Note: the PDK is modified. The flow below ran on ASAP7 with modified .lib files, in which the cells' delays, pin capacitances and power were randomly rescaled. The results are therefore not those of the original ASAP7. The other PDK files (.lef, .gds, wire RC) are unchanged.

<file path="src/rtl/div_unit.sv">
// Iterative radix-2 restoring divider for RV32M DIV/DIVU/REM/REMU in the EX stage.
// Holds the pipeline via stall_o while iterating and presents a registered result for EX/MEM.
module div_unit #(
  parameter int XLEN  = 32,
  parameter int CNT_W = $clog2(XLEN) + 1
) (
  input  logic            clk_i,
  input  logic            rst_i,
  input  logic            start_i,
  input  logic [1:0]      op_i,
  input  logic [XLEN-1:0] rs1_data_i,
  input  logic [XLEN-1:0] rs2_data_i,
  input  logic [4:0]      rd_addr_i,
  input  logic            flush_i,
  output logic            stall_o,
  output logic            busy_o,
  output logic            done_o,
  output logic [XLEN-1:0] result_o,
  output logic [4:0]      rd_addr_o
);

  localparam logic [1:0] IDLE = 2'd0;
  localparam logic [1:0] CALC = 2'd1;
  localparam logic [1:0] DONE = 2'd2;

  localparam logic [XLEN-1:0]  MIN_NEG  = {1'b1, {(XLEN-1){1'b0}}};
  localparam logic [XLEN-1:0]  ALL_ONES = '1;
  localparam logic [CNT_W-1:0] CNT_INIT = CNT_W'(XLEN);

  logic [1:0]       state_q;
  logic             op_rem_q;   // 1: result is the remainder
  logic             a_neg_q;    // dividend negative (signed ops only)
  logic             b_neg_q;    // divisor negative (signed ops only)
  logic [XLEN-1:0]  rem_q;
  logic [XLEN-1:0]  quo_q;
  logic [XLEN-1:0]  dvsr_q;
  logic [CNT_W-1:0] cnt_q;
  logic [4:0]       rd_q;

  // Operand preparation at accept time.
  logic            is_signed;
  logic            a_neg;
  logic            b_neg;
  logic [XLEN-1:0] abs_a;
  logic [XLEN-1:0] abs_b;
  logic            div_zero;
  logic            overflow;
  logic [XLEN-1:0] special_res;

  assign is_signed   = ~op_i[0];
  assign a_neg       = is_signed & rs1_data_i[XLEN-1];
  assign b_neg       = is_signed & rs2_data_i[XLEN-1];
  assign abs_a       = a_neg ? -rs1_data_i : rs1_data_i;
  assign abs_b       = b_neg ? -rs2_data_i : rs2_data_i;
  assign div_zero    = (rs2_data_i == '0);
  assign overflow    = is_signed && (rs1_data_i == MIN_NEG) && (rs2_data_i == ALL_ONES);
  assign special_res = div_zero ? (op_i[1] ? rs1_data_i : ALL_ONES)
                                : (op_i[1] ? '0         : MIN_NEG);

  // One restoring step; the extra top bit catches a shifted remainder above XLEN bits.
  logic [XLEN:0]    rem_sh;
  logic [XLEN:0]    trial;
  logic [XLEN-1:0]  rem_nxt;
  logic [XLEN-1:0]  quo_nxt;
  logic [CNT_W-1:0] cnt_nxt;

  assign rem_sh  = {rem_q, quo_q[XLEN-1]};
  assign trial   = rem_sh - {1'b0, dvsr_q};
  assign rem_nxt = trial[XLEN] ? rem_sh[XLEN-1:0] : trial[XLEN-1:0];
  assign quo_nxt = {quo_q[XLEN-2:0], ~trial[XLEN]};
  assign cnt_nxt = cnt_q - CNT_W'(1);

  // Sign correction applied on the final step, so the registered result is already fixed up.
  logic [XLEN-1:0] quo_fix;
  logic [XLEN-1:0] rem_fix;
  logic [XLEN-1:0] final_res;

  assign quo_fix   = (a_neg_q ^ b_neg_q) ? -quo_nxt : quo_nxt;
  assign rem_fix   = a_neg_q ? -rem_nxt : rem_nxt;
  assign final_res = op_rem_q ? rem_fix : quo_fix;

  assign stall_o = ((state_q == IDLE) && start_i && !flush_i) || (state_q == CALC);

  // NOTE: every register here uses non-blocking assignment so all state updates
  // see the pre-edge values; blocking assignments would create order-dependent logic.
  always_ff @(posedge clk_i) begin
    if (rst_i) begin
      state_q   <= IDLE;
      op_rem_q  <= 1'b0;
      a_neg_q   <= 1'b0;
      b_neg_q   <= 1'b0;
      rem_q     <= '0;
      quo_q     <= '0;
      dvsr_q    <= '0;
      cnt_q     <= '0;
      rd_q      <= '0;
      busy_o    <= 1'b0;
      done_o    <= 1'b0;
      result_o  <= '0;
      rd_addr_o <= '0;
    end else begin
      done_o <= 1'b0;
      if (flush_i) begin
        state_q <= IDLE;
        busy_o  <= 1'b0;
      end else begin
        case (state_q)
          IDLE: begin
            if (start_i) begin
              op_rem_q <= op_i[1];
              a_neg_q  <= a_neg;
              b_neg_q  <= b_neg;
              rd_q     <= rd_addr_i;
              if (div_zero || overflow) begin
                result_o  <= special_res;
                rd_addr_o <= rd_addr_i;
                done_o    <= 1'b1;
                state_q   <= DONE;
              end else begin
                rem_q   <= '0;
                quo_q   <= abs_a;
                dvsr_q  <= abs_b;
                cnt_q   <= CNT_INIT;
                busy_o  <= 1'b1;
                state_q <= CALC;
              end
            end
          end
          CALC: begin
            rem_q <= rem_nxt;
            quo_q <= quo_nxt;
            cnt_q <= cnt_nxt;
            if (cnt_nxt == '0) begin
              result_o  <= final_res;
              rd_addr_o <= rd_q;
              done_o    <= 1'b1;
              busy_o    <= 1'b0;
              state_q   <= DONE;
            end
          end
          DONE:    state_q <= IDLE;
          default: state_q <= IDLE;
        endcase
      end
    end
  end

endmodule

</file>
<file path="config.mk">
export PLATFORM = asap7
export DESIGN_NAME = div_unit
export DESIGN_NICKNAME = d
export VERILOG_FILES = /design/src/rtl/div_unit.sv
export SDC_FILE = /design/constraint.sdc
export NUM_CORES = 1
export LEC_CHECK = 0
export ABC_CLOCK_PERIOD_IN_PS = 1330
export BUFFER_PORTS_ARGS = -buffer_cell BUFx2_ASAP7_75t_R
export CAP_MARGIN = 10
export CORE_ASPECT_RATIO = 0.75
export CORE_MARGIN = 2.5
export CORE_UTILIZATION = 25
export CORNER = TC
export CTS_CLUSTER_SIZE = 28
export DETAILED_ROUTE_END_ITERATION = 8
export PLACE_DENSITY = 0.44
export SYNTH_ARGS = -nofsm -noshare
export SYNTH_HDL_FRONTEND = slang
export SYNTH_SLANG_ARGS = --single-unit
export TC_NLDM_LIB_FILES = /design/modified/asap7sc7p5t_AO_RVT_TT_nldm_211120.lib /design/modified/asap7sc7p5t_INVBUF_RVT_TT_nldm_220122.lib /design/modified/asap7sc7p5t_OA_RVT_TT_nldm_211120.lib /design/modified/asap7sc7p5t_SIMPLE_RVT_TT_nldm_211120.lib /design/modified/asap7sc7p5t_SEQ_RVT_TT_nldm_220123.lib
</file>
<file path="constraint.sdc">
# times in ps, capacitances in fF
create_clock -name clk_i -period 1330 [get_ports clk_i]
set_input_delay 199.5 -clock clk_i [delete_from_list [all_inputs] [get_ports clk_i]]
set_output_delay 199.5 -clock clk_i [all_outputs]
set_load 5 [all_outputs]
</file>
<file path="asap7_excerpts/config.mk">
# From asap7/config.mk (excerpt)
# A value set with ?= is a default, which the design's own settings replace.
export DONT_USE_CELLS          = *x1p*_ASAP7* *xp*_ASAP7*
export DONT_USE_CELLS          += SDF* ICG*
export PLACE_DENSITY ?= 0.60
export MIN_ROUTING_LAYER       ?= M2
export MIN_CLK_ROUTING_LAYER   ?= M4
export MAX_ROUTING_LAYER       ?= M7
</file>
<file path="asap7_excerpts/tech.lef">
# From asap7/lef/asap7_tech_1x_201209.lef (excerpt)
LAYER M1
  TYPE ROUTING ;
  DIRECTION VERTICAL ;
  PITCH 0.036 ;
  WIDTH 0.018 ;
END M1
LAYER M2
  TYPE ROUTING ;
  DIRECTION HORIZONTAL ;
  WIDTH 0.018 ;
  PITCH 0.045 0.036 ;
END M2
LAYER M3
  TYPE ROUTING ;
  DIRECTION VERTICAL ;
  PITCH 0.036 ;
  WIDTH 0.018 ;
END M3
LAYER M4
  TYPE ROUTING ;
  DIRECTION HORIZONTAL ;
  PITCH 0.048 ;
  WIDTH 0.024 ;
END M4
LAYER M5
  TYPE ROUTING ;
  DIRECTION VERTICAL ;
  PITCH 0.048 ;
  WIDTH 0.024 ;
END M5
LAYER M6
  TYPE ROUTING ;
  DIRECTION HORIZONTAL ;
  PITCH 0.064 ;
  WIDTH 0.032 ;
END M6
LAYER M7
  TYPE ROUTING ;
  DIRECTION VERTICAL ;
  PITCH 0.064 ;
  WIDTH 0.032 ;
  TYPE ROUTING ;
  DIRECTION VERTICAL ;
END M7
# From asap7/lef/asap7sc7p5t_28_R_1x_220121a.lef (excerpt)
SITE asap7sc7p5t
  CLASS CORE ;
  SIZE 0.054 BY 0.270 ;
END asap7sc7p5t
</file>
<file path="asap7_excerpts/setRC.tcl">
# From asap7/setRC.tcl (excerpt)
# kohm/um and fF/um, for estimates until the routed wires are extracted.
set_layer_rc -layer M2 -resistance 4.62311E-02 -capacitance 1.84542E-01
set_layer_rc -layer M3 -resistance 3.63251E-02 -capacitance 1.53955E-01
set_layer_rc -layer M4 -resistance 2.03083E-02 -capacitance 1.89434E-01
set_layer_rc -layer M5 -resistance 1.93005E-02 -capacitance 1.71593E-01
set_layer_rc -layer M6 -resistance 1.18619E-02 -capacitance 1.76146E-01
set_layer_rc -layer M7 -resistance 1.25311E-02 -capacitance 1.47030E-01
set_wire_rc -signal -resistance 3.23151E-02 -capacitance 1.73323E-01
set_wire_rc -clock -resistance 5.13971E-02 -capacitance 1.44549E-01
</file>
<file path="asap7_excerpts/modified/cells.lib">
/* Modified .lib (not the original ASAP7 values) */
/* Excerpt of the modified library that the flow read. It holds, for a selection of cell families,
   the type with the most instances after synthesis of the first run. Some cells of the worst setup
   path after layout of the first run are included. Some of that path's arcs have their delay table,
   with only the index points near the path's slews and loads. Of an arc's conditions, only those
   that set its delay on the path are kept. Further tables are examples, with their first few index
   points only. All files have the units and conditions of the first. Other cells, attributes and
   tables are omitted. */
/* /design/modified/asap7sc7p5t_AO_RVT_TT_nldm_211120.lib (modified) */
library (asap7sc7p5t_AO_RVT_TT_nldm_211120) {
  delay_model : table_lookup;
  capacitive_load_unit (1,ff);
  leakage_power_unit : "1pW";
  time_unit : "1ps";
  voltage_unit : "1V";
  nom_voltage : 0.7;
  lu_table_template (delay_template_7x7_x1) {
    variable_1 : input_net_transition;
    variable_2 : total_output_net_capacitance;
  }
  cell (AO21x1_ASAP7_75t_R) {
    area : 0.08748;
    leakage_power () {
      value : 103.133;
    }
    pin (Y) {
      direction : output;
      function : "(A1 * A2) + (B)";
    }
    pin (A1) {
      direction : input;
      capacitance : 0.478181;
    }
    pin (A2) {
      direction : input;
      capacitance : 0.490217;
    }
    pin (B) {
      direction : input;
      capacitance : 0.490834;
    }
  }
  cell (AO32x1_ASAP7_75t_R) {
    area : 0.11664;
    pin (Y) {
      direction : output;
      function : "(A1 * A2 * A3) + (B1 * B2)";
      timing () {
        related_pin : "B1";
        timing_sense : positive_unate;
        timing_type : combinational;
        when : "(A1 * A2 * !A3 * B2)";
        cell_rise (delay_template_7x7_x1) {
          index_1 ("40, 80");
          index_2 ("0.72, 1.44, 2.88");
          values ( \
            "31.4231, 35.2242, 41.6083", \
            "38.7096, 42.6448, 49.2072" \
          );
        }
      }
    }
    pin (A1) {
      direction : input;
      capacitance : 0.432063;
    }
    pin (A2) {
      direction : input;
      capacitance : 0.35851;
    }
    pin (A3) {
      direction : input;
      capacitance : 0.400181;
    }
    pin (B1) {
      direction : input;
      capacitance : 0.381024;
    }
    pin (B2) {
      direction : input;
      capacitance : 0.344974;
    }
  }
}
/* /design/modified/asap7sc7p5t_INVBUF_RVT_TT_nldm_220122.lib (modified) */
library (asap7sc7p5t_INVBUF_RVT_TT_nldm_211120) {
  lu_table_template (delay_template_7x7_x1) {
    variable_1 : input_net_transition;
    variable_2 : total_output_net_capacitance;
  }
  cell (BUFx2_ASAP7_75t_R) {
    area : 0.0729;
    leakage_power () {
      value : 99.591;
    }
    pin (Y) {
      direction : output;
      function : "A";
      timing () {
        related_pin : "A";
        timing_sense : positive_unate;
        timing_type : combinational;
        cell_fall (delay_template_7x7_x1) {
          index_1 ("5, 10");
          index_2 ("2.88, 5.76, 11.52");
          values ( \
            "24.0998, 29.9942, 40.8337", \
            "26.0117, 31.9067, 42.7468" \
          );
        }
      }
    }
    pin (A) {
      direction : input;
      capacitance : 0.395366;
    }
  }
  cell (INVx1_ASAP7_75t_R) {
    area : 0.04374;
    leakage_power () {
      value : 48.0893;
    }
    pin (Y) {
      direction : output;
      function : "!A";
      timing () {
        related_pin : "A";
        timing_sense : negative_unate;
        timing_type : combinational;
        cell_rise (delay_template_7x7_x1) {
          index_1 ("5, 10, 20");
          index_2 ("0.72, 1.44, 2.88");
          values ( \
            "5.94015, 8.46348, 13.3949", \
            "7.48145, 9.98967, 14.8891", \
            "9.97015, 13.131, 18.2016" \
          );
        }
      }
    }
    pin (A) {
      direction : input;
      capacitance : 0.644725;
    }
  }
}
/* /design/modified/asap7sc7p5t_OA_RVT_TT_nldm_211120.lib (modified) */
library (asap7sc7p5t_OA_RVT_TT_nldm_211120) {
  lu_table_template (delay_template_7x7_x1) {
    variable_1 : input_net_transition;
    variable_2 : total_output_net_capacitance;
  }
  power_lut_template (power_template_7x7_x1) {
    variable_1 : input_transition_time;
    variable_2 : total_output_net_capacitance;
  }
  cell (OA211x2_ASAP7_75t_R) {
    area : 0.11664;
    leakage_power () {
      value : 126.757;
    }
    pin (Y) {
      direction : output;
      function : "(A1 * B * C) + (A2 * B * C)";
      internal_power () {
        related_pin : "C";
        when : "(!A1 * A2 * B)";
        rise_power (power_template_7x7_x1) {
          index_1 ("5, 10");
          index_2 ("1.44, 2.88");
          values ( \
            "0.280975, 0.290204", \
            "0.278032, 0.287469" \
          );
        }
      }
    }
    pin (A1) {
      direction : input;
      capacitance : 0.366069;
    }
    pin (A2) {
      direction : input;
      capacitance : 0.387681;
    }
    pin (B) {
      direction : input;
      capacitance : 0.295359;
    }
    pin (C) {
      direction : input;
      capacitance : 0.303341;
    }
  }
  cell (OA21x2_ASAP7_75t_R) {
    area : 0.10206;
    pin (Y) {
      direction : output;
      function : "(A1 * B) + (A2 * B)";
      timing () {
        related_pin : "B";
        timing_sense : positive_unate;
        timing_type : combinational;
        when : "(A1 * !A2)";
        cell_fall (delay_template_7x7_x1) {
          index_1 ("40, 80, 160");
          index_2 ("11.52, 23.04");
          values ( \
            "44.0711, 61.9942", \
            "52.6332, 70.5809", \
            "64.409, 82.3532" \
          );
        }
      }
    }
    pin (A1) {
      direction : input;
      capacitance : 0.416013;
    }
    pin (A2) {
      direction : input;
      capacitance : 0.438668;
    }
    pin (B) {
      direction : input;
      capacitance : 0.42949;
    }
  }
}
/* /design/modified/asap7sc7p5t_SIMPLE_RVT_TT_nldm_211120.lib (modified) */
library (asap7sc7p5t_SIMPLE_RVT_TT_nldm_211120) {
  lu_table_template (delay_template_7x7_x1) {
    variable_1 : input_net_transition;
    variable_2 : total_output_net_capacitance;
  }
  power_lut_template (power_template_7x7_x1) {
    variable_1 : input_transition_time;
    variable_2 : total_output_net_capacitance;
  }
  cell (AND2x2_ASAP7_75t_R) {
    area : 0.08748;
    leakage_power () {
      value : 94.3652;
    }
    pin (Y) {
      direction : output;
      function : "(A * B)";
      timing () {
        related_pin : "B";
        timing_sense : positive_unate;
        timing_type : combinational;
        cell_rise (delay_template_7x7_x1) {
          index_1 ("10, 20");
          index_2 ("1.44, 2.88, 5.76");
          values ( \
            "17.2544, 20.2109, 25.3527", \
            "19.7539, 22.6885, 27.8456" \
          );
        }
      }
    }
    pin (A) {
      direction : input;
      capacitance : 0.386661;
    }
    pin (B) {
      direction : input;
      capacitance : 0.421058;
    }
  }
  cell (MAJx2_ASAP7_75t_R) {
    area : 0.13122;
    leakage_power () {
      value : 125.85;
    }
    pin (Y) {
      direction : output;
      function : "(A * B) + (A * C) + (B * C)";
      timing () {
        related_pin : "A";
        timing_sense : positive_unate;
        timing_type : combinational;
        cell_rise (delay_template_7x7_x1) {
          index_1 ("5, 10, 20");
          index_2 ("1.44, 2.88");
          values ( \
            "19.8439, 23.3652", \
            "21.1947, 24.709", \
            "24.1568, 27.6573" \
          );
        }
      }
    }
    pin (A) {
      direction : input;
      capacitance : 0.65738;
    }
    pin (B) {
      direction : input;
      capacitance : 1.24048;
    }
    pin (C) {
      direction : input;
      capacitance : 1.05491;
    }
  }
  cell (NAND2x1_ASAP7_75t_R) {
    area : 0.08748;
    leakage_power () {
      value : 83.9367;
    }
    pin (Y) {
      direction : output;
      function : "(!A) + (!B)";
      timing () {
        related_pin : "B";
        timing_sense : negative_unate;
        timing_type : combinational;
        cell_rise (delay_template_7x7_x1) {
          index_1 ("20, 40, 80");
          index_2 ("11.52, 23.04, 46.08");
          values ( \
            "53.6616, 96.3209, 181.656", \
            "60.7257, 103.656, 188.652", \
            "74.6256, 117.152, 202.323" \
          );
        }
      }
    }
    pin (A) {
      direction : input;
      capacitance : 1.0892;
    }
    pin (B) {
      direction : input;
      capacitance : 1.08936;
    }
  }
  cell (NOR2x1_ASAP7_75t_R) {
    area : 0.08748;
    leakage_power () {
      value : 70.574;
    }
    pin (Y) {
      direction : output;
      function : "(!A * !B)";
      timing () {
        related_pin : "A";
        timing_sense : negative_unate;
        timing_type : combinational;
        cell_rise (delay_template_7x7_x1) {
          index_1 ("5, 10, 20");
          index_2 ("0.72, 1.44");
          values ( \
            "11.1104, 14.469", \
            "12.9104, 16.2955", \
            "15.7682, 19.535" \
          );
        }
      }
    }
    pin (A) {
      direction : input;
      capacitance : 0.951292;
    }
    pin (B) {
      direction : input;
      capacitance : 0.966321;
    }
  }
  cell (OR3x1_ASAP7_75t_R) {
    area : 0.08748;
    leakage_power () {
      value : 67.1748;
    }
    pin (Y) {
      direction : output;
      function : "(A) + (B) + (C)";
    }
    pin (A) {
      direction : input;
      capacitance : 0.449547;
    }
    pin (B) {
      direction : input;
      capacitance : 0.420327;
    }
    pin (C) {
      direction : input;
      capacitance : 0.420544;
    }
  }
  cell (OR5x1_ASAP7_75t_R) {
    area : 0.11664;
    pin (Y) {
      direction : output;
      function : "(A) + (B) + (C) + (D) + (E)";
      timing () {
        related_pin : "D";
        timing_sense : positive_unate;
        timing_type : combinational;
        cell_fall (delay_template_7x7_x1) {
          index_1 ("20, 40");
          index_2 ("1.44, 2.88, 5.76, 11.52");
          values ( \
            "44.5167, 50.7038, 60.7831, 78.249", \
            "47.5448, 53.7137, 63.7943, 81.271" \
          );
        }
      }
    }
    pin (A) {
      direction : input;
      capacitance : 0.392662;
    }
    pin (B) {
      direction : input;
      capacitance : 0.356947;
    }
    pin (C) {
      direction : input;
      capacitance : 0.355685;
    }
    pin (D) {
      direction : input;
      capacitance : 0.356163;
    }
    pin (E) {
      direction : input;
      capacitance : 0.384517;
    }
  }
  cell (XNOR2x2_ASAP7_75t_R) {
    area : 0.16038;
    leakage_power () {
      value : 274.383;
    }
    pin (Y) {
      direction : output;
      function : "(A * B) + (!A * !B)";
      timing () {
        related_pin : "A";
        timing_sense : positive_unate;
        timing_type : combinational;
        when : "B";
        cell_rise (delay_template_7x7_x1) {
          index_1 ("5, 10, 20");
          index_2 ("1.44, 2.88");
          values ( \
            "14.7471, 17.2359", \
            "15.5247, 18.0131", \
            "17.0386, 19.5188" \
          );
        }
      }
      internal_power () {
        related_pin : "B";
        when : "!A";
        rise_power (power_template_7x7_x1) {
          index_1 ("5, 10");
          index_2 ("1.44, 2.88");
          values ( \
            "0.763918, 0.776145", \
            "0.757742, 0.769462" \
          );
        }
      }
    }
    pin (A) {
      direction : input;
      capacitance : 0.914296;
    }
    pin (B) {
      direction : input;
      capacitance : 0.883927;
    }
  }
}
/* /design/modified/asap7sc7p5t_SEQ_RVT_TT_nldm_220123.lib (modified) */
library (asap7sc7p5t_SEQ_RVT_TT_nldm_220123) {
  lu_table_template (delay_template_7x7) {
    variable_1 : input_net_transition;
    variable_2 : total_output_net_capacitance;
  }
  power_lut_template (passive_power_template_7x1) {
    variable_1 : input_transition_time;
  }
  cell (DFFHQNx1_ASAP7_75t_R) {
    area : 0.2916;
    leakage_power () {
      value : 204.466;
    }
    pin (QN) {
      direction : output;
      function : "IQN";
      timing () {
        related_pin : "CLK";
        timing_sense : non_unate;
        timing_type : rising_edge;
        cell_rise (delay_template_7x7) {
          index_1 ("5, 10, 20");
          index_2 ("0.72, 1.44");
          values ( \
            "43.1348, 47.6178", \
            "44.7224, 49.2105", \
            "47.72, 52.2094" \
          );
        }
      }
    }
    pin (CLK) {
      direction : input;
      capacitance : 0.469989;
      internal_power () {
        when : "(!D * !QN)";
        fall_power (passive_power_template_7x1) {
          index_1 ("5, 10, 20");
          values ( \
            "0.786157, 0.781455, 0.773373" \
          );
        }
      }
    }
    pin (D) {
      direction : input;
      capacitance : 0.553234;
    }
    ff (IQN,IQNN) {
      clocked_on : "CLK";
      next_state : "!D";
    }
  }
}
</file>
# results with the modified .lib
Use of the excerpt's cells after synthesis of the first run
Cells by type: BUFx2 (number 186, area 13.559 um2); DFFHQNx1 (number 151, area 44.032 um2); OA211x2 (number 137, area 15.980 um2); AO21x1 (number 132, area 11.547 um2); INVx1 (number 125, area 5.468 um2); AND2x2 (number 117, area 10.235 um2); NAND2x1 (number 116, area 10.148 um2); XNOR2x2 (number 114, area 18.283 um2); OA21x2 (number 90, area 9.185 um2); OR3x1 (number 72, area 6.299 um2); NOR2x1 (number 35, area 3.062 um2); MAJx2 (number 15, area 1.968 um2); AO32x1 (number 15, area 1.750 um2); OR5x1 (number 8, area 0.933 um2); other types (27) (number 453, area 56.672 um2); all cells (number 1766, area 209.121 um2).

Worst setup path after layout of the first run, arc by arc
Extracted parasitics: loads include the wires, and delays are computed at the effective capacitance, not at the whole load.

Path kind: input to register. Input arrival: 199.5 ps.

Arcs: BUFx2 (pins A -> Y, transitions fall -> fall, input wire delay 0.0 ps, input slew 0.1 ps, fanout 3, load 3.11 fF, cell delay 22.5 ps, output arrival 222.1 ps); OR5x1 (pins E -> Y, transitions fall -> fall, input wire delay 0.6 ps, input slew 17.4 ps, fanout 4, load 2.41 fF, cell delay 48.6 ps, output arrival 271.2 ps); OR4x1 (pins D -> Y, transitions fall -> fall, input wire delay 0.3 ps, input slew 24.7 ps, fanout 4, load 2.72 fF, cell delay 42.6 ps, output arrival 314.1 ps); OR4x1 (pins C -> Y, transitions fall -> fall, input wire delay 0.3 ps, input slew 24.3 ps, fanout 3, load 2.66 fF, cell delay 41.8 ps, output arrival 356.2 ps); OR3x1 (pins C -> Y, transitions fall -> fall, input wire delay 0.6 ps, input slew 24.0 ps, fanout 4, load 2.96 fF, cell delay 35.4 ps, output arrival 392.2 ps); OR5x1 (pins D -> Y, transitions fall -> fall, input wire delay 0.3 ps, input slew 23.4 ps, fanout 4, load 2.95 fF, cell delay 51.3 ps, output arrival 443.8 ps); OR4x1 (pins C -> Y, transitions fall -> fall, input wire delay 0.3 ps, input slew 27.8 ps, fanout 2, load 1.69 fF, cell delay 38.8 ps, output arrival 482.9 ps); OR2x2 (pins B -> Y, transitions fall -> fall, input wire delay 0.1 ps, input slew 18.0 ps, fanout 4, load 2.67 fF, cell delay 25.1 ps, output arrival 508.2 ps); OR4x1 (pins D -> Y, transitions fall -> fall, input wire delay 0.2 ps, input slew 13.3 ps, fanout 15, load 14.77 fF, cell delay 71.6 ps, output arrival 580.0 ps); OA21x2 (pins B -> Y, transitions fall -> fall, input wire delay 7.9 ps, input slew 103.0 ps, fanout 22, load 22.64 fF, cell delay 69.1 ps, output arrival 657.0 ps); AO21x1 (pins A2 -> Y, transitions fall -> fall, input wire delay 3.5 ps, input slew 87.2 ps, fanout 3, load 2.29 fF, cell delay 40.3 ps, output arrival 700.8 ps); NAND2x1 (pins B -> Y, transitions fall -> rise, input wire delay 0.2 ps, input slew 21.1 ps, fanout 17, load 16.94 fF, cell delay 70.3 ps, output arrival 771.3 ps); BUFx3 (pins A -> Y, transitions rise -> rise, input wire delay 1.1 ps, input slew 156.5 ps, fanout 18, load 19.76 fF, cell delay 73.7 ps, output arrival 846.1 ps); AO32x1 (pins B1 -> Y, transitions rise -> rise, input wire delay 6.8 ps, input slew 78.1 ps, fanout 1, load 0.50 fF, cell delay 37.1 ps, output arrival 890.0 ps); AND2x2 (pins B -> Y, transitions rise -> rise, input wire delay 0.0 ps, input slew 13.4 ps, fanout 1, load 0.71 fF, cell delay 16.6 ps, output arrival 906.6 ps).

Arrival time: 906.7 ps. Data required time: 1398.7 ps. Setup slack: 492.0 ps.

# results with the modified .lib
==> results.cfg, run 1 <==
[critical_path]
r2r_end = result_o[7]
cp.arrival_ps = 907
reg2regPathDepth = 18
critPathLaunchType = primary input
r2r_start = dvsr_q[0]
cp_max_fo = 22
required_ps = 1399
end_kind = register
path_class = primary input to register
rrSetupSlack_ps = 659

[clocking]
postCtsSetupBuffers = 0
clock_sinks = 151
htree_num_levels = 4
cts_made_buffers = 17
post_cts_resized = 0
insertion_delay_ps = 86
cts_tree = done
clk_pin_slew_ps = 15
cts_root_buf = BUFx8
cts.path.max_buffers = 2
holdBufCountCts = 0

[timing]
slew_viol_final = 0
rsz0062_at_grt = false
finalClockSkew_ps = 6.62
worst_pin_slew_ps = 231
post-route-period-util = 0.630
setup_violations = 0
hold_violations = 0
min_period_ps = 838
relSlewSlack = 0.279
tns_ps = 0
fmax_mhz = 1190

[route]
via_per_inst = 8.45
drtPass1Iterations = 4
vias = 16600
m3WireLength_um = 2950
drt_wl_total_um = 6520
dr_wl_m4_um = 498
routedWlPerCell_um = 3.33
drc_errors = 0
drtAntennaViolNets = 0
drt_iter0_markers = 332
wl_m2_um = 2870

[final_layout]
final_area_um2 = 218
nNetsFinal = 1791
n_antenna_cell = 0
multi_input_area_um2 = 145
area_growth_syn_to_layout_pct = 4.14
drive_gt1_frac = 0.424
num-fill-cells = 3757
regArea_um2 = 44.0

[synth]
synth_ff_type = DFFHQNx1
ys.warnings.count = 1
synth_area_leaders = DFFHQNx1 21%, XNOR2x2 8.7%, OA211x2 7.6%, BUFx2 6.5%, AO21x1 5.5%
synth_seq_cells = 151
synth_cell_types = 41
seq_area_frac_synth = 0.211
yosysTopAreaCellShare = 0.211
ys_async_sr_fraction = 0
syn_area_per_cell_um2 = 0.118
synth_nets = 1842
synth_top_area_cell = DFFHQNx1
synthCells = 1766
synth_area_um2 = 209

[power_and_ir_drop]
p_leak_nw = 175
powerDensity_nw_per_um2 = 2470
irDropWorstVdd_v = 0.000987
internal_power_w = 0.000405
p_switching_w = 0.000132
power_frac_seq = 0.378
clkPwrFrac = 0.341
power.share.switching = 0.246
combPwrFrac = 0.281

[hold_path]
whs_path_depth = 1
hold_end = rd_addr_o[0]
min-delay-start = rd_addr_o[0]
hold_class = register to register

[global_route]
grt_pass1_vias = 14600
grt_pass1_wl_um = 9300
overflow = 0
grt_usage = 0.0664
grt_max_degree = 83

[placed_design]
place.gp.congestion = 0.579
io_buffers = 114
post_dp_cell_area_um2 = 211
hpwl_um = 5090

[floorplanning]
std_cell_rows = 92
ioPinCount = 115
core_region_area_um2 = 828
dieHeight_um = 30.0
die_w_um = 38.4
die_area_um2 = 1150
initial_utilization = 0.253

[status]
status = complete, no violations

[job]
maxCapViolCount = 0
## through the flow
stage	setup slack, ps	hold slack, ps	util	cells	power [W]
floorplan	608	51.2	-	1766	0.000343
global placement	418	53.1	0.255	1927	0.000359
detailed placement	410	53.3	0.255	1927	0.000360
CTS	503	53.9	0.263	1959	0.000539
global route	482	55.3	0.263	1959	0.000551
finish	492	53.3	0.263	1959	0.000537
## routing by layer
metal	global-route usage	share of wire	up-vias
M7	0	0	-
M6	0	0	0
M5	0.0171	0.032	0
M4	0.0209	0.076	130
M3	0.124	0.45	844
M2	0.162	0.44	9432
M1	-	-	6145
## cell families (layout without fill, tap and decap cells)
group                      Yosys count  in the layout  share of synthesized area
AOI/OAI and AO/OA                  561            561                      0.317
xor gates and xnor gates           161            161                      0.123
adders and majority gates           16             16                     0.0104
buffers and inverters              321            283                     0.0952
DFF                                151            151                      0.211
and+or+nand+nor                    556            556                      0.243
## synth_stat cells, types with 3 or more instances
master / instances
AOI21x1: 40
OR4x1: 29
OR3x1: 72
BUFx2: 186
OR5x1: 8
OAI21x1: 33
BUFx3: 10
AND5x1: 14
MAJx2: 15
OA21x2: 90
NAND2x1: 116
AOI22x1: 4
DFFHQNx1: 151
AO221x1: 13
NOR2x1: 35
OA31x2: 8
AOI211x1: 35
AOI221x1: 3
AND2x2: 117
AO21x1: 132
XNOR2x2: 114
AO32x1: 15
AND4x1: 44
OA222x2: 3
OR2x2: 27
AO22x1: 7
INVx1: 125
AO31x2: 6
OA211x2: 137
AND3x1: 87
AO211x2: 4
NAND3x1: 5
OAI22x1: 26
XOR2x2: 47
## worst max-delay path, cell delays in order
cell and delay (ps):
BUFx2 23, OR5x1 49, OR4x1 43, OR4x1 42
OR3x1 35, OR5x1 51, OR4x1 39, OR2x2 25
OR4x1 72, OA21x2 69, AO21x1 40, NAND2x1 70
BUFx3 74, AO32x1 37, AND2x2 17
## flip-flops by register name, indices dropped and copies added (netlist names)
register   count
result_o      32
rd_q           5
rem_q         32
rd_addr_o      5
quo_q         32
b_neg_q        1
op_rem_q       1
a_neg_q        1
cnt_q          6
state_q        2
busy_o         1
dvsr_q        32
done_o         1
## placed cells by master (no fill, tap or decap), types with 8 or more instances in the layout
cell type / instances
OAI21x1: 33
BUFx16f: 16
AOI21x1: 40
OA211x2: 137
BUFx3: 12
XNOR2x2: 114
DFFHQNx1: 151
OR3x1: 72
OA31x2: 8
AND4x1: 44
AND2x2: 117
BUFx2: 114
MAJx2: 15
OR5x1: 8
AO32x1: 15
AO21x1: 132
NAND2x1: 116
OA21x2: 90
INVx1: 124
OR4x1: 29
OR2x2: 27
NOR2x1: 35
OAI22x1: 26
AO221x1: 13
AND5x1: 14
AOI211x1: 35
XOR2x2: 47
AND3x1: 87
## cell type report
type                            count  share of cell area
Multi-Input combinational cell   1294               0.667
Sequential cell                   151               0.202
Inverter                          125              0.0252
Timing Repair Buffer              126              0.0430
Tap cell                          231              0.0309
Clock inverter                     13             0.00623
Clock buffer                       19              0.0258
## worst max path at each step
| stage | start | end | slack, ps | cells after the start |
|---|---|---|---|---|
| 2_1_floorplan | rs1_data_i[4] | result_o[27] | 608 | 16 |
| 3_3_place_gp | rs2_data_i[4] | rem_q[30] | 418 | 15 |
| 3_5_place_dp | rs2_data_i[4] | rem_q[2] | 410 | 15 |
| 4_1_cts | rs2_data_i[4] | rem_q[2] | 503 | 15 |
| 5_1_grt | rs2_data_i[4] | rem_q[2] | 482 | 15 |
| 6_report | rs2_data_i[4] | rem_q[2] | 492 | 15 |
## power groups by stage
| stage | Combinational [W] | Sequential (W) | Clock (W) |
|---|---|---|---|
| 6_report | 0.000151 | 0.000203 | 0.000183 |
| 5_1_grt | 0.000157 | 0.000204 | 0.000190 |
| 4_1_cts | 0.000151 | 0.000203 | 0.000185 |
| 3_5_place_dp | 0.000151 | 0.000209 | 0 |
| 3_3_place_gp | 0.000150 | 0.000209 | 0 |
| 2_1_floorplan | 0.000138 | 0.000205 | 0 |
No activity file was read; power rests on OpenSTA's default activity.
==> run 2, diff against run 1 <==
ABC_CLOCK_PERIOD_IN_PS = 860   (was 1330)
clock period = 860 ps   (was 1330 ps; I/O delays follow)
# results with the modified .lib
==> results.cfg, run 2 (same netlist as run 1, synthesis figures left out) <==
[timing]
hold_violations = 0
min_period_ps = 680
worst_pin_slew_ps = 184
fmax_mhz = 1470
tns_ps = 0
slew_viol_final = 0
relSlewSlack = 0.426
setup_violations = 0
finalClockSkew_ps = 8.16
post-route-period-util = 0.791
rsz0062_at_grt = false

[hold_path]
hold_class = register to register
min-delay-start = rd_addr_o[3]

[final_layout]
drive_gt1_frac = 0.427
layout.cells.non_filler = 1966
area_growth_syn_to_layout_pct = 4.65
nNetsFinal = 1798
final_cell_mix = 151 x DFFHQNx1, 137 x OA211x2, 132 x AO21x1
n_antenna_cell = 0
mostFrequentLayoutCell = DFFHQNx1

[power_and_ir_drop]
powerDensity_nw_per_um2 = 3790
irDropWorstVdd_v = 0.00189
p_leak_nw = 176

[placed_design]
io_buffers = 114
dp_cells = 1934
hpwl_um = 5170
place.gp.congestion = 0.590

[critical_path]
cp_max_fo = 54
r2r_start = dvsr_q[0]
cp.arrival_ps = 747
critPathLaunch = rs1_data_i[4]
required_ps = 926
path_class = primary input to register
end_kind = register
critPathLaunchType = primary input

[status]
status = complete, no violations

[floorplanning]
core_region_area_um2 = 828
initial_utilization = 0.253
die_w_um = 38.4
ioPinCount = 115
dieHeight_um = 30.0
std_cell_rows = 92
die_area_um2 = 1150

[clocking]
cts_made_buffers = 17
holdBufCountCts = 0
post_cts_resized = 0
insertion_delay_ps = 87
clock_sinks = 151
cts.path.max_buffers = 2
clk_pin_slew_ps = 15
cts_root_buf = BUFx8
cts_tree = done
htree_num_levels = 4
postCtsSetupBuffers = 0

[route]
via_per_inst = 8.41
vias = 16500
drc_errors = 0
drtAntennaViolNets = 0
drt_wl_total_um = 6560
drt_iter0_markers = 362
routedWlPerCell_um = 3.34
drtPass1Iterations = 4

[global_route]
grt_pass1_vias = 14800
grt_pass1_wl_um = 9360
grt_usage = 0.0670
grt_max_degree = 86
overflow = 0

[job]
maxCapViolCount = 0
-- run 2: cell types whose count changed in the layout (fill, tap and decap cells not counted), moves of 2 or more --
| cell | previous run | this run |
|---|---|---|
| BUFx3 | 12 | 17 |
| BUFx6f | 0 | 2 |
| CKINVDCx5p33 | 1 | 3 |
| INVx4 | 6 | 4 |
| INVx5 | 3 | 5 |
-- run 2: worst paths after layout --
path                   to  slack (ps)  depth (start not counted)
max             rem_q[16]         180                         15
min          rd_addr_o[3]          53                          1
max reg2reg  result_o[26]         199                         17
min reg2reg  rd_addr_o[3]          53                          1
-- run 2: routing by layer --
| metal | wire, um | GRT usage |
|---|---|---|
| M4 | 477 | 0.0201 |
| M3 | 2900 | 0.123 |
| M5 | 251 | 0.0197 |
| M6 | 0 | 0 |
| M7 | 0 | 0 |
| M2 | 2930 | 0.164 |
-- run 2: layout make-up --
class	count	area, um2
Fill cell	3867	609
Multi-Input combinational cell	1294	145
Sequential cell	151	44.0
Timing Repair Buffer	133	10.1
Tap cell	231	6.74
Inverter	125	5.48
Clock buffer	17	5.31
Clock inverter	15	2.01
-- run 2: critical path, stage by stage --
cell and delay (ps):
BUFx2 21, OR5x1 47, OR5x1 56, OR3x1 36
OR5x1 55, OR5x1 48, OR2x2 26, OR4x1 44
OR4x1 38, OA21x2 37, AO21x1 30, AND2x2 68
BUFx3 64, OAI22x1 17, AND2x2 20
-- run 2: through the flow --
| stage | cell area (um2) | setup WS (ps) | utilization | power [W] | hold slack, ps |
|---|---|---|---|---|---|
| 2_1_floorplan | 209 | 209 | - | 0.000531 | 51.2 |
| 3_3_place_gp | 212 | 109 | 0.256 | 0.000556 | 52.9 |
| 3_5_place_dp | 212 | 101 | 0.256 | 0.000557 | 52.9 |
| 4_1_cts | 219 | 191 | 0.264 | 0.000833 | 53.8 |
| 5_1_grt | 219 | 173 | 0.264 | 0.000851 | 54.7 |
| 6_report | 219 | 180 | 0.264 | 0.000829 | 53.1 |
-- run 2: power breakdown --
part,total [W],switching [W],internal (W)
combinational,0.000234,0.0000921,0.000142
clock,0.000281,0.000105,0.000176
sequential,0.000314,0.0000125,0.000302
==> run 3, diff against run 2 <==
ABC_CLOCK_PERIOD_IN_PS = 660   (was 860)
clock period = 660 ps   (was 860 ps; I/O delays follow)
# results with the modified .lib
==> results.cfg, run 3 (same netlist as run 1, synthesis figures left out) <==
[timing]
relSlewSlack = 0.309
worst_pin_slew_ps = 221
setup_slack_ps = 16.5
hold_slack_ps = 45.1
hold_violations = 0
fmax_mhz = 1550
finalClockSkew_ps = 16.3
rsz0062_at_grt = false
min_period_ps = 643
setup_violations = 0
slew_viol_final = 0
post-route-period-util = 0.975
tns_ps = 0

[critical_path]
critPathLaunchType = register
r2r_end = result_o[15]
reg2regPathDepth = 17
r2r_start = dvsr_q[0]
cp_max_fo = 20
rrSetupSlack_ps = 17
end_kind = register
path_class = register to register
required_ps = 734
cp.arrival_ps = 718

[floorplanning]
std_cell_rows = 92
dieHeight_um = 30.0
ioPinCount = 115
initial_utilization = 0.253
core_region_area_um2 = 828
die_area_um2 = 1150
die_w_um = 38.4

[clocking]
htree_num_levels = 4
holdBufCountCts = 0
clk_pin_slew_ps = 15
insertion_delay_ps = 94
clock_sinks = 151
postCtsSetupBuffers = 0
cts_root_buf = BUFx8
cts_tree = done
cts_made_buffers = 17
post_cts_resized = 0
cts.path.max_buffers = 2

[placed_design]
dp_slack_ps = 6.27
place.gp.congestion = 0.576
hpwl_um = 5270
io_buffers = 114

[final_layout]
nNetsFinal = 1818
num-fill-cells = 3878
n_antenna_cell = 0
post-route-util = 0.266
drive_gt1_frac = 0.433
multi_input_area_um2 = 145
mostFrequentLayoutCell = DFFHQNx1
regArea_um2 = 44.0
area_growth_syn_to_layout_pct = 5.33
final_cell_mix = 151 x DFFHQNx1, 137 x OA211x2, 132 x AO21x1

[global_route]
grtUsagem3 = 0.122
overflow = 0
grtUsagem2 = 0.163
m4_usage = 0.0240
grt_usage = 0.0670
grt_pass1_wl_um = 9370
grt_max_degree = 81
busiest_layer = M2
grt_pass1_vias = 14600

[route]
via_per_inst = 8.46
drtAntennaViolNets = 0
drt_iter0_markers = 403
routedWlPerCell_um = 3.34
vias = 16800
drt_wl_total_um = 6620
drtPass1Iterations = 3
drc_errors = 0

[power_and_ir_drop]
powerDensity_nw_per_um2 = 4890
irDropWorstVdd_v = 0.00209
p_leak_nw = 178

[hold_path]
hold_class = primary input to register
whs_path_depth = 2
min-delay-start = rs2_data_i[0]
hold_end = dvsr_q[0]

[job]
maxCapViolCount = 0

[status]
status = complete, no violations
run 3: cell count changes in the layout (fill, tap and decap cells not counted), moves of 2 or more:
| cell | change |
|---|---|
| BUFx6f | +5 |
| INVx3 | +3 |
| INVx5 | -3 |
| INVx4 | -2 |
| BUFx5 | +2 |
| CKINVDCx5p33 | -2 |
| BUFx3 | +15 |
run 3: critical path: stages (launching register included):
cell and delay, ps:
DFFHQNx1 62, INVx1 21, AND2x2 22, FAx1 29, MAJx2 30, OA21x2 24
AO211x2 30, AO211x2 41, AOI221x1 41, BUFx3 48, AO21x1 38, AOI22x1 26
AND4x1 50, AND3x1 46, NOR2x1 21, XNOR2x2 24, AO221x1 28, OA21x2 22
run 3: cell type report:
type	instances	area share
Multi-Input combinational cell	1294	0.659
Inverter	125	0.0249
Clock buffer	19	0.0252
Clock inverter	12	0.00530
Timing Repair Buffer	153	0.0551
Tap cell	231	0.0306
Sequential cell	151	0.200
run 3: worst max path at each step:
stage / cells past startpoint / start / end
floorplan: 16 / rs1_data_i[4] / result_o[27]
global placement: 15 / rs1_data_i[3] / dvsr_q[23]
detailed placement: 15 / rs1_data_i[3] / dvsr_q[28]
CTS: 17 / dvsr_q[0] / result_o[14]
global route: 17 / dvsr_q[0] / result_o[27]
finish: 17 / dvsr_q[0] / result_o[15]
run 3: power by group:
part	total [W]	internal, W	switching (W)
Sequential	0.000410	0.000393	0.0000165
Clock	0.000360	0.000233	0.000127
Combinational	0.000308	0.000187	0.000122
run 3: per-layer routing:
metal / wire length (um) / part of all wire / vias to the layer above
M1: - / - / 6198
M2: 2940 / 0.44 / 9666
M3: 2910 / 0.44 / 780
M4: 522 / 0.079 / 138
M5: 248 / 0.037 / 4
M6: 1 / 0.00015 / 0
M7: 0 / 0 / -
run 3: through the flow:
step           cell area (um2)  cells  power [W]
2_1_floorplan              209   1766   0.000692
5_1_grt                    220   1985    0.00110
3_5_place_dp               214   1954   0.000729
3_3_place_gp               214   1954   0.000727
4_1_cts                    220   1985    0.00108
6_report                   220   1985    0.00108
